## src/rtl/ice51_loader.sv

```systemverilog
// ice51_loader: UART 8N1 program loader that writes MEM_SIZE received bytes into code RAM from address 0
//   i_clk        system clock
//   i_rst        synchronous active-high reset
//   i_uart_rx    asynchronous serial input, idle high
//   o_mem_we     one-cycle program memory write strobe
//   o_mem_addr   write address (holds last written address between writes)
//   o_mem_wdata  write data (holds last written data between writes)
//   o_load_done  sticky, high once MEM_SIZE bytes have been written
//   o_frame_err  one-cycle pulse when a stop bit samples low
//   o_csum       modulo-256 sum of written bytes when ICE51_LOADER_CSUM_EN is defined, else 8'h00
module ice51_loader #(
    parameter int CLKS_PER_BIT = 104,
    parameter int MEM_SIZE     = 512,
    parameter int ADDR_W       = 9
) (
    input  logic              i_clk,
    input  logic              i_rst,
    input  logic              i_uart_rx,
    output logic              o_mem_we,
    output logic [ADDR_W-1:0] o_mem_addr,
    output logic [7:0]        o_mem_wdata,
    output logic              o_load_done,
    output logic              o_frame_err,
    output logic [7:0]        o_csum
);
    localparam int BW = $clog2(CLKS_PER_BIT);
    localparam logic [BW-1:0] FULL = BW'(CLKS_PER_BIT - 1);
    localparam logic [BW-1:0] HALF = BW'(CLKS_PER_BIT / 2 - 1);
    localparam logic [ADDR_W:0] SIZE = (ADDR_W + 1)'(MEM_SIZE);

    typedef enum logic [2:0] {ST_IDLE, ST_START, ST_DATA, ST_STOP, ST_BREAK} state_t;

    state_t            r_state;
    logic [1:0]        r_sync;
    logic [BW-1:0]     r_baud;
    logic [2:0]        r_bit;
    logic [7:0]        r_shift;
    logic [ADDR_W:0]   r_count;
    logic              r_we;
    logic [ADDR_W-1:0] r_addr;
    logic [7:0]        r_wdata;
    logic              r_done;
    logic              r_ferr;
    logic              w_rx;
`ifdef ICE51_LOADER_CSUM_EN
    logic [7:0]        r_csum;
    assign o_csum = r_csum;
`else
    assign o_csum = 8'h00;
`endif

    assign w_rx        = r_sync[1];
    assign o_mem_we    = r_we;
    assign o_mem_addr  = r_addr;
    assign o_mem_wdata = r_wdata;
    assign o_load_done = r_done;
    assign o_frame_err = r_ferr;

    always_ff @(posedge i_clk) begin
        if (i_rst) begin
            r_state <= ST_IDLE;
            r_sync  <= 2'b11;
            r_baud  <= '0;
            r_bit   <= '0;
            r_shift <= '0;
            r_count <= '0;
            r_we    <= 1'b0;
            r_addr  <= '0;
            r_wdata <= '0;
            r_done  <= 1'b0;
            r_ferr  <= 1'b0;
`ifdef ICE51_LOADER_CSUM_EN
            r_csum  <= '0;
`endif
        end else begin
            r_sync <= {r_sync[0], i_uart_rx};
            r_we   <= 1'b0;
            r_ferr <= 1'b0;
            // count reaches SIZE on the final write edge, so done follows one cycle later
            r_done <= r_done | (r_count == SIZE);
            case (r_state)
                ST_IDLE: begin
                    if (!w_rx) begin
                        r_state <= ST_START;
                        r_baud  <= '0;
                    end
                end
                ST_START: begin
                    if (r_baud == HALF) begin
                        r_baud  <= '0;
                        r_bit   <= '0;
                        r_state <= w_rx ? ST_IDLE : ST_DATA;
                    end else begin
                        r_baud <= r_baud + 1'b1;
                    end
                end
                ST_DATA: begin
                    if (r_baud == FULL) begin
                        r_baud  <= '0;
                        r_shift <= {w_rx, r_shift[7:1]};
                        r_bit   <= r_bit + 1'b1;
                        if (r_bit == 3'd7) r_state <= ST_STOP;
                    end else begin
                        r_baud <= r_baud + 1'b1;
                    end
                end
                ST_STOP: begin
                    if (r_baud == FULL) begin
                        r_baud <= '0;
                        if (w_rx) begin
                            // leave at mid stop bit so a back-to-back start edge is caught
                            r_state <= ST_IDLE;
                            if (!r_done && r_count < SIZE) begin
                                r_we    <= 1'b1;
                                r_addr  <= r_count[ADDR_W-1:0];
                                r_wdata <= r_shift;
                                r_count <= r_count + 1'b1;
`ifdef ICE51_LOADER_CSUM_EN
                                r_csum  <= r_csum + r_shift;
`endif
                            end
                        end else begin
                            r_ferr  <= 1'b1;
                            r_state <= ST_BREAK;
                        end
                    end else begin
                        r_baud <= r_baud + 1'b1;
                    end
                end
                ST_BREAK: begin
                    if (w_rx) r_state <= ST_IDLE;
                end
                default: r_state <= ST_IDLE;
            endcase
        end
    end
endmodule

```

## config.mk

```make
export PLATFORM = ihp-sg13g2
export DESIGN_NAME = ice51_loader
export DESIGN_NICKNAME = d
export VERILOG_FILES = /design/src/rtl/ice51_loader.sv
export SDC_FILE = /design/constraint.sdc
export NUM_CORES = 1
export LEC_CHECK = 0
export BUFFER_PORTS_ARGS = -buffer_cell sg13g2_buf_2
export CAP_MARGIN = 5
export CORE_ASPECT_RATIO = 1.5
export CORE_MARGIN = 20
export CORE_UTILIZATION = 59
export CTS_BUF_LIST = sg13g2_buf_8
export CTS_CLUSTER_SIZE = 8
export DETAILED_ROUTE_END_ITERATION = 6
export HOLD_SLACK_MARGIN = 0.12
export PLACE_DENSITY = 0.83
export RECOVER_POWER = 25
export REMOVE_ABC_BUFFERS = 1
export SYNTH_ARGS = -nofsm -noshare
export SYNTH_HDL_FRONTEND = slang
export SYNTH_SLANG_ARGS = --single-unit
export TNS_END_PERCENT = 10
```

## constraint.sdc

```tcl
create_clock -name i_clk -period 1.4 [get_ports i_clk]
set_input_delay 0 -clock i_clk [delete_from_list [all_inputs] [get_ports i_clk]]
set_output_delay 0 -clock i_clk [all_outputs]
set_load 0.1 [all_outputs]
```

Yosys cells after proc, flatten, opt, wreduce, memory -nomap -nowiden
Index checks and enable logic that the tools add are counted.
{"block": "op_classes", "add_sub_neg": 3, "multipliers": 0, "n_div": 0, "magnitude_cmp": 1, "eq_ne": 14, "n_shift": 0, "mux": 18, "bitwise_logic": 4, "reduce_logical": 13}
{"op": "$mux 3", "count": 9}
{"op": "$mux 7", "count": 3}
{"op": "$pmux 7 s3", "count": 1}
{"op": "$pmux 3 s5", "count": 1}
{"op": "$ne 2x2->1 const B", "count": 6}
{"op": "$add 10x1->10 const B", "count": 1}
{"op": "$eq 10x10->1 const B", "count": 1}
{"op": "$lt 10x10->1 const B", "count": 1}
{"op": "$add 7x1->7 const B", "count": 1}
{"op": "$eq 7x6->1 const B", "count": 1}
{"op": "$eq 7x7->1 const B", "count": 1}
{"op": "$eq 3x2->1 const B", "count": 2}
{"op": "$eq 3x3->1 const B", "count": 2}
{"op": "$pmux 3 s2", "count": 1}
{"op": "$reduce_and 6->1", "count": 1}
{"op": "$reduce_and 2->1", "count": 2}
{"op": "$reduce_and 4->1", "count": 1}
{"op": "$reduce_or 4->1", "count": 1}
{"op": "$add 3x1->3 const B", "count": 1}
{"op": "$eq 3x1->1 const B", "count": 1}
{"op": "$logic_not 3->1", "count": 1}
{"op": "$not 1->1", "count": 3}
{"op": "$reduce_and 3->1", "count": 1}
{"op": "$reduce_bool 3->1", "count": 1}
{"op": "other kinds (8)", "count": 9}
{"block": "word_totals", "register_bits": 53, "latchBits": 0, "mem_bits_rw": 0, "rom_bits": 0, "in_bits": 3, "out_inout_bits": 28, "word_cells": 64, "memories": 0}

Depth between registers and ports, before layout
Gate-level depths: netlist (run 1).
{"block": "logic_depth", "word_depth": 4, "depth_mapped": 8}

Worst setup path before layout (run 1)
Ideal clock, no wire load.
{"block": "synth_path", "kind": "register -> register", "from": "reg r_done, in the netlist o_load_done", "to": "reg r_count[8]", "setup_ps": 126, "arrival_time_ps": 1237, "slack_ps": 37, "stages_incl_launch_ff": 6, "n_path_buf": 0, "synth_period_minus_slack_ps": 1363, "cell_sequence": "dfrbpq_1 -> nand2b_1 -> nor4_2 -> nand4_1 -> or3_1 -> a21oi_1"}
{"block": "synth_via", "elab_chain_cells": 3}
{"element": "from (decl)", "line": "42", "rtl": "logic r_done;"}
{"element": "from (signal assigned)", "line": "80", "rtl": "r_done <= r_done | (r_count == SIZE);"}
{"element": "$logic_not 1->1", "line": "113", "rtl": "if (!r_done && r_count < SIZE) begin"}
{"element": "$logic_and 1x1->1", "line": "113"}
{"element": "$reduce_and 4->1 (no source line)"}
{"element": "to (signal assigned)", "line": "117", "rtl": "r_count <= r_count + 1'b1;"}
{"element": "to (decl)", "line": "38", "rtl": "logic [ADDR_W:0] r_count;"}
Every way passes these cells.
A chain may end at the register's enable or synchronous reset.

Worst setup path after layout (run 1)
{"block": "layout_path", "from": "reg r_baud[2]", "to": "reg r_count[3]"}
{"block": "layout_via", "elab_chain_cells": 2}
{"element": "from (decl)", "line": "35", "rtl": "logic [BW-1:0] r_baud;"}
{"element": "from (signal assigned)", "line": "94", "rtl": "r_baud <= r_baud + 1'b1;"}
{"element": "from (signal assigned)", "line": "104", "rtl": "r_baud <= r_baud + 1'b1;"}
{"element": "from (signal assigned)", "line": "127", "rtl": "r_baud <= r_baud + 1'b1;"}
{"element": "$eq 7x7->1", "line": "108", "rtl": "if (r_baud == FULL) begin"}
{"element": "$reduce_and 4->1 (no source line)"}
Every way passes these cells.

==> results.cfg, run 1 <==
[worst_setup_path]
crit_end = r_count[3]
worstPathArrival_ns = 1.32
critPathRequiredTime_ns = 1.46
cp_max_fo = 4
crit_cells = 7
rr_endpoint = r_count[3]
crit_buf_inv = 2
critPathLaunchType = flop
slowest_stage = or4_1
path_common_cell = nand3_1
path_cells = nand3_1 -> nor4_2 -> buf_2 -> buf_1 -> nand3_1 -> or4_1 -> nand2_1
reg2reg_depth = 7
endpoint_kind = flop
slowest_delay_ns = 0.22
cp_top_family = simple AND/OR/NAND/NOR gates
r2r_slack_ns = 0.14
reg2reg_from = r_baud[2]
critPathKind = flop to flop
startpoint = r_baud[2]

[global_routing]
grt_max_degree = 9
grt_pass1_wl_um = 11800
grt_usage_pct = 6.26
grt_antenna_before_repair = 0
gr-total-overflow = 0
grt_pass1_vias = 2015

[route]
wl_per_cell_um = 19.2
drtAntennaViolNets = 0
wl_um = 7320
drt_first_pass_iters = 4
drc = 0
initialDrtViolationCount = 99
routed_via_density = 5.33
vias = 2035

[placement]
port_buffers = 22
post_dp_cell_area_mm2 = 0.00531
gp_congestion = 0.474
placed_cells = 366
hpwl_um = 5620

[clock_network]
htree_num_levels = 3
cts_buffers = 9
cts_tree = built
path_clk_slew_ns = 0.03
cts_resized = 0
insertion_delay_ns = 0.17
clock_sinks = 53
ctsLongestPathBuffers = 2
root_buffer = buf_8

[sta]
whs_ns = 0.281
final-setup-viol-count = 0
period_needed_ns = 1.26
drv_slew = 0
skew_ns = 0.00331
hold_viol = 0
rsz0062_at_grt = false
drv_fanout = 0
worstMarginPinSlew_ns = 0.431
fin_crit_sh_pct = 90.2
fmax_ghz = 0.792
slew_headroom_pct = 82.8

[flow_run]
maxCapViolCount = 0

[cells_and_area]
n_antenna_cell = 0
nets = 384
n_fill_cell = 365
design_area_mm2 = 0.00556
drive_above_1_share_pct = 6.28
area_growth_syn_to_layout_pct = 17.4
instances_no_fill = 382

[die]
ios = 31
core_area_mm2 = 0.00772
die_h_um = 150
nWellTaps = 0
num_rows = 28
die_area_mm2 = 0.0169
start_util_pct = 61.3
die_w_um = 113

[logic_synthesis]
syn_area_mm2 = 0.00473
synth_seq_cells = 53
syn_inst = 282
yosys_warnings = 1
ys_types = 35
synth_top_flop_cell = dfrbpq_1
synth_area_per_cell_um2 = 16.8
ys_seq_area_share_pct = 54.9

[pwr]
irDropWorstVdd_uv = 6900
pwr_density_cell_mw_per_mm2 = 539
p_leak_nw = 159

[hold_path]
worstHoldStart = r_sync[0]
hp-class = flop to flop

[status]
status = finished clean
Yosys cell counts, types with 4 or more instances:
| master | n | share of area (%) |
|---|---|---|
| a21oi_1 | 33 | 6.3 |
| nor4_1 | 5 | 1.2 |
| or2_1 | 4 | 0.77 |
| and2_1 | 7 | 1.3 |
| nand2b_1 | 4 | 0.77 |
| nor2b_1 | 5 | 0.96 |
| nand2_1 | 60 | 9.2 |
| xnor2_1 | 6 | 1.8 |
| inv_1 | 7 | 0.81 |
| nand3_1 | 11 | 2.1 |
| buf_1 | 14 | 2.1 |
| nor3_1 | 7 | 1.3 |
| xor2_1 | 6 | 1.8 |
| nor2_1 | 19 | 2.9 |
| o21ai_1 | 5 | 0.96 |
| a21o_1 | 4 | 1.1 |
| dfrbpq_1 | 53 | 55 |
repair_timing:
action / CTS / global route
endpoints found under the hold margin: 4 / 0
hold buffers: 2 / 0
endpoints found under the setup margin: 0 / 20
setup buffers: 0 / 2
worst reg2reg max path, stage delays in order, from the launching register on:
cell	delay, ns
dfrbpq_1	0.19
nand3_1	0.15
nor4_2	0.14
buf_2	0.14
buf_1	0.09
nand3_1	0.17
or4_1	0.22
nand2_1	0.04
sequential cells by signal (all words and copies together) (netlist names):
signal       flops
r_count         10
o_mem_addr       9
o_mem_wdata      8
r_shift          8
r_baud           7
r_bit            3
r_state          3
r_sync           2
o_frame_err      1
o_load_done      1
o_mem_we         1
layout make-up:
class,count,area (um2),area share [%]
clock inverter,3,16.3,0.294
clock buffer,9,212,3.82
multi-input combinational,198,1840,33.2
timing repair buffer,51,406,7.32
tie,61,443,7.97
sequential,53,2600,46.7
inverter,7,38.1,0.686
through the flow:
stage	total power [W]	setup WS [ns]	utilization, %	TNS, ns
2_1_floorplan	0.00215	-0.0538	-	-0.0538
3_3_place_gp	0.00217	0.0826	68.8	0
3_5_place_dp	0.00217	0.0508	68.8	0
4_1_cts	0.00301	0.0355	72.2	0
5_1_grt	0.00307	0.00843	71.9	0
6_report	0.00299	0.138	71.9	0
where the power goes:
part | internal (W) | switching [W] | total (W)
logic | 0.0000201 | 0.0000902 | 0.000110
registers | 0.00205 | 0.00000190 | 0.00205
clock network | 0.000479 | 0.000351 | 0.000830
layer usage:
| layer | vias up | wire [um] | global-route usage, % |
|---|---|---|---|
| Metal2 | 859 | 4290 | 17.7 |
| Metal5 | - | 1 | 0 |
| Metal4 | 2 | 254 | 0.0863 |
| Metal3 | 53 | 2780 | 8.43 |
| Metal1 | 1121 | - | - |
layout by cell type (no fill, tap or decap), types with 9 or more instances in the layout:
cell,count
nand2_1,60
tiehi,53
buf_1,39
buf_2,10
inv_1,10
nor2_1,19
nand3_1,11
buf_8,9
dfrbpq_1,53
a21oi_1,33
how the worst min path moves through the flow:
stage,end,slack (ns),cells past startpoint
finish,r_sync[1],0.28,1
global route,r_sync[1],0.29,1
CTS,r_sync[1],0.28,1
detailed placement,r_sync[0],0.17,2
global placement,r_sync[0],0.17,2
floorplan,o_load_done,0.05,1
logic make-up after synthesis:
logic type             Yosys count  share of synthesized area, %
XOR/XNOR                        12                          3.68
other                            2                         0.307
AO/OA/AOI/OAI                   47                          9.74
flip-flops                      53                          54.9
AND/OR/NAND/NOR                138                          25.2
multiplexers                     1                         0.383
buffers and inverters           29                          5.87
No activity file was read; power rests on OpenSTA's default activity.
==> run 2: changes to the inputs <==
--- a/config.mk
+++ b/config.mk
@@ -7,2 +7,3 @@
 export LEC_CHECK = 0
+export ABC_AREA = 1
 export BUFFER_PORTS_ARGS = -buffer_cell sg13g2_buf_2
@@ -13,3 +14,3 @@
 export CTS_BUF_LIST = sg13g2_buf_8
-export CTS_CLUSTER_SIZE = 8
+export CTS_CLUSTER_SIZE = 4
 export DETAILED_ROUTE_END_ITERATION = 6
--- a/constraint.sdc
+++ b/constraint.sdc
@@ -3,2 +3,2 @@
 set_output_delay 0 -clock i_clk [all_outputs]
-set_load 0.1 [all_outputs]
+set_load 0.01 [all_outputs]
==> run 2 against run 1 <==
  * Synthesized cell count is 6.0% higher
  * Sequential power hardly changed
  * Area after synthesis is 1.6% lower
  * Final cell count is 3.1% higher
  * Setup slack better by 0.023 ns
  * Sequential share of layout area is 0.71 points higher
  * Critical path depth is 2 higher
  * Clock-buffer cell count stayed put
  * Clock skew hardly changed
  * Worst hold slack worse by 0.014 ns
  * Design area is 1.5% lower
  * Via count is 2.1% higher
  * Largest cell class unchanged
  * Largest power group unchanged
==> results.cfg, run 2 <==
[sta]
final-setup-viol-count = 0
fmax_ghz = 0.807
rsz0062_at_grt = false
worstMarginPinSlew_ns = 0.229
hold_viol = 0
drv_fanout = 0
skew_ns = 0.00372
setup_tns_ns = 0
drv_slew = 0
slew_headroom_pct = 90.9
period_needed_ns = 1.24
fin_crit_sh_pct = 88.5

[worst_setup_path]
reg2reg_from = r_sync[1]
endpoint_kind = flop
path_cells = inv_2 -> nor3_1 -> nand2_1 -> nor2_2 -> buf_4 -> nand2_2 -> inv_1 -> nor2_1 -> nor3_1
cp_max_fo = 7
rr_endpoint = r_count[1]
critPathLaunchType = flop
slowest_stage = dfrbpq_1
critPathKind = flop to flop
reg2reg_depth = 9
r2r_slack_ns = 0.16
path_common_cell = nor3_1
worstPathArrival_ns = 1.27
slowest_delay_ns = 0.19
critPathRequiredTime_ns = 1.43

[logic_synthesis]
synth_area_per_cell_um2 = 15.6
synth_top_flop_cell = dfrbpq_1
netlist_top_cells_area = dfrbpq_1 56%, a21oi_1 6.4%, nor2_1 6.2%, o21ai_1 5.1%, nand2_1 4.8%
ys_seq_area_share_pct = 55.8
yosys.area.top_type = dfrbpq_1
synth_top_area_share_pct = 55.8
synth_most_common_cell = dfrbpq_1
syn_inst = 299
yosys_warnings = 1
ys_types = 25
syn_area_mm2 = 0.00465
synth_seq_cells = 53
netlist_top_cells_count = 53 x dfrbpq_1, 40 x nor2_1, 33 x a21oi_1

[cells_and_area]
area_growth_syn_to_layout_pct = 17.6
drive_above_1_share_pct = 8.63
nets = 396
n_fill_cell = 381
top_register = r_count
most-common-layout-cells = 53 x dfrbpq_1, 53 x tiehi, 40 x nor2_1
n_antenna_cell = 0
design_area_mm2 = 0.00547
largest_register_ffs = 10

[pwr]
pwr_density_cell_mw_per_mm2 = 555
p_leak_nw = 155
irDropWorstVdd_uv = 7870

[clock_network]
htree_num_levels = 3
path_clk_slew_ns = 0.03
root_buffer = buf_8
clock_sinks = 53
ctsLongestPathBuffers = 2
cts_buffers = 9
insertion_delay_ns = 0.17
cts_tree = built

[hold_path]
worstHoldPathCells = 1
worstHoldStart = r_sync[0]
min_to = r_sync[1]
hp-class = flop to flop

[route]
routed_via_density = 5.27
wl_per_cell_um = 19.3
drc = 0
initialDrtViolationCount = 194
drt_first_pass_iters = 4
wl_um = 7610
vias = 2078
drtAntennaViolNets = 0

[die]
die_area_mm2 = 0.0167
ios = 31
die_h_um = 149
start_util_pct = 61.1
nWellTaps = 0
die_w_um = 113
core_area_mm2 = 0.00762
num_rows = 28

[global_routing]
grt_antenna_before_repair = 0
grt_pass1_wl_um = 12600
gr-total-overflow = 0
grt_pass1_vias = 2051
grt_max_degree = 9
grt_usage_pct = 6.86

[status]
status = finished clean

[placement]
port_buffers = 22
post_dp_cell_area_mm2 = 0.00522
hpwl_um = 5930
gp_congestion = 0.482

[flow_run]
maxCapViolCount = 0
-- run 2: cell types whose count changed in the layout (fill, tap and decap cells not counted), sizes merged, moves of 4 or more --
cell	change
inv	+30
nand2	-26
nor2	+26
o21ai	+21
nor3	+11
buf	-9
and2	-7
or2	-6
nor4	-5
xor2	-5
xnor2	-4
-- run 2: logic make-up (layout without fill, tap and decap cells) --
logic type	after synthesis	count (layout)	synth area share, %
DFF	53	53	55.8
AOI/OAI and AO/OA	62	62	12.4
other	2	61	0.312
and+or+nand+nor	124	124	21.9
buffers and inverters	55	91	8.65
xor gates and xnor gates	3	3	0.936
-- run 2: layout make-up --
class	instances	area [um2]	area share, %
Sequential cell	53	2600	47.4
Multi-Input combinational cell	189	1640	30.0
Tie cell	61	443	8.09
Timing Repair Buffer	42	347	6.33
Inverter	37	218	3.98
Clock buffer	9	212	3.88
Clock inverter	3	16.3	0.298
-- run 2: worst max path at each step --
stage	slack, ns	endpoint	start	cells past startpoint
detailed placement	0.14	r_count[6]	r_baud[0]	8
floorplan	0.17	r_count[5]	r_baud[0]	8
global placement	0.22	r_count[6]	r_baud[0]	8
CTS	0.13	r_count[6]	r_baud[0]	8
global route	0.03	o_mem_addr[3]	r_baud[0]	8
finish	0.16	r_count[1]	r_sync[1]	9
-- run 2: metal layers --
metal / track usage [%] / wire length, um / share of wire [%]
Metal5: 0 / 0 / 0
Metal4: 0 / 214 / 2.8
Metal3: 8.39 / 2690 / 35
Metal2: 20.7 / 4700 / 62
-- run 2: what timing repair did --
| item | in CTS | in global routing |
|---|---|---|
| setup buffers | 0 | 2 |
| setup endpoints to repair | 0 | 3 |
| hold buffers | 2 | 0 |
| resized for setup | 0 | 0 |
| endpoints found under the hold margin | 4 | 0 |
-- run 2: power breakdown --
group          internal (W)  switching [W]
registers           0.00206     0.00000801
clock network      0.000480       0.000355
logic             0.0000337      0.0000940
-- run 2: critical path, delay by kind of cell (launching register included) --
| family | cells | cell delay (ns) |
|---|---|---|
| buffers and inverters | 3 | 0.28 |
| flip-flops | 1 | 0.19 |
| AND/OR/NAND/NOR | 6 | 0.62 |
-- run 2: per-stage QoR --
| step | utilization, % | hold slack, ns | power, W | cells | setup slack (ns) |
|---|---|---|---|---|---|
| after CTS | 72.0 | 0.268 | 0.00304 | 392 | 0.126 |
| final | 71.8 | 0.267 | 0.00303 | 394 | 0.161 |
| after detailed placement | 68.5 | 0.171 | 0.00221 | 378 | 0.142 |
| after global placement | 68.5 | 0.164 | 0.00221 | 378 | 0.221 |
| after floorplan | - | 0.0527 | 0.00218 | 340 | 0.166 |
| after global routing | 71.8 | 0.289 | 0.00312 | 394 | 0.0293 |
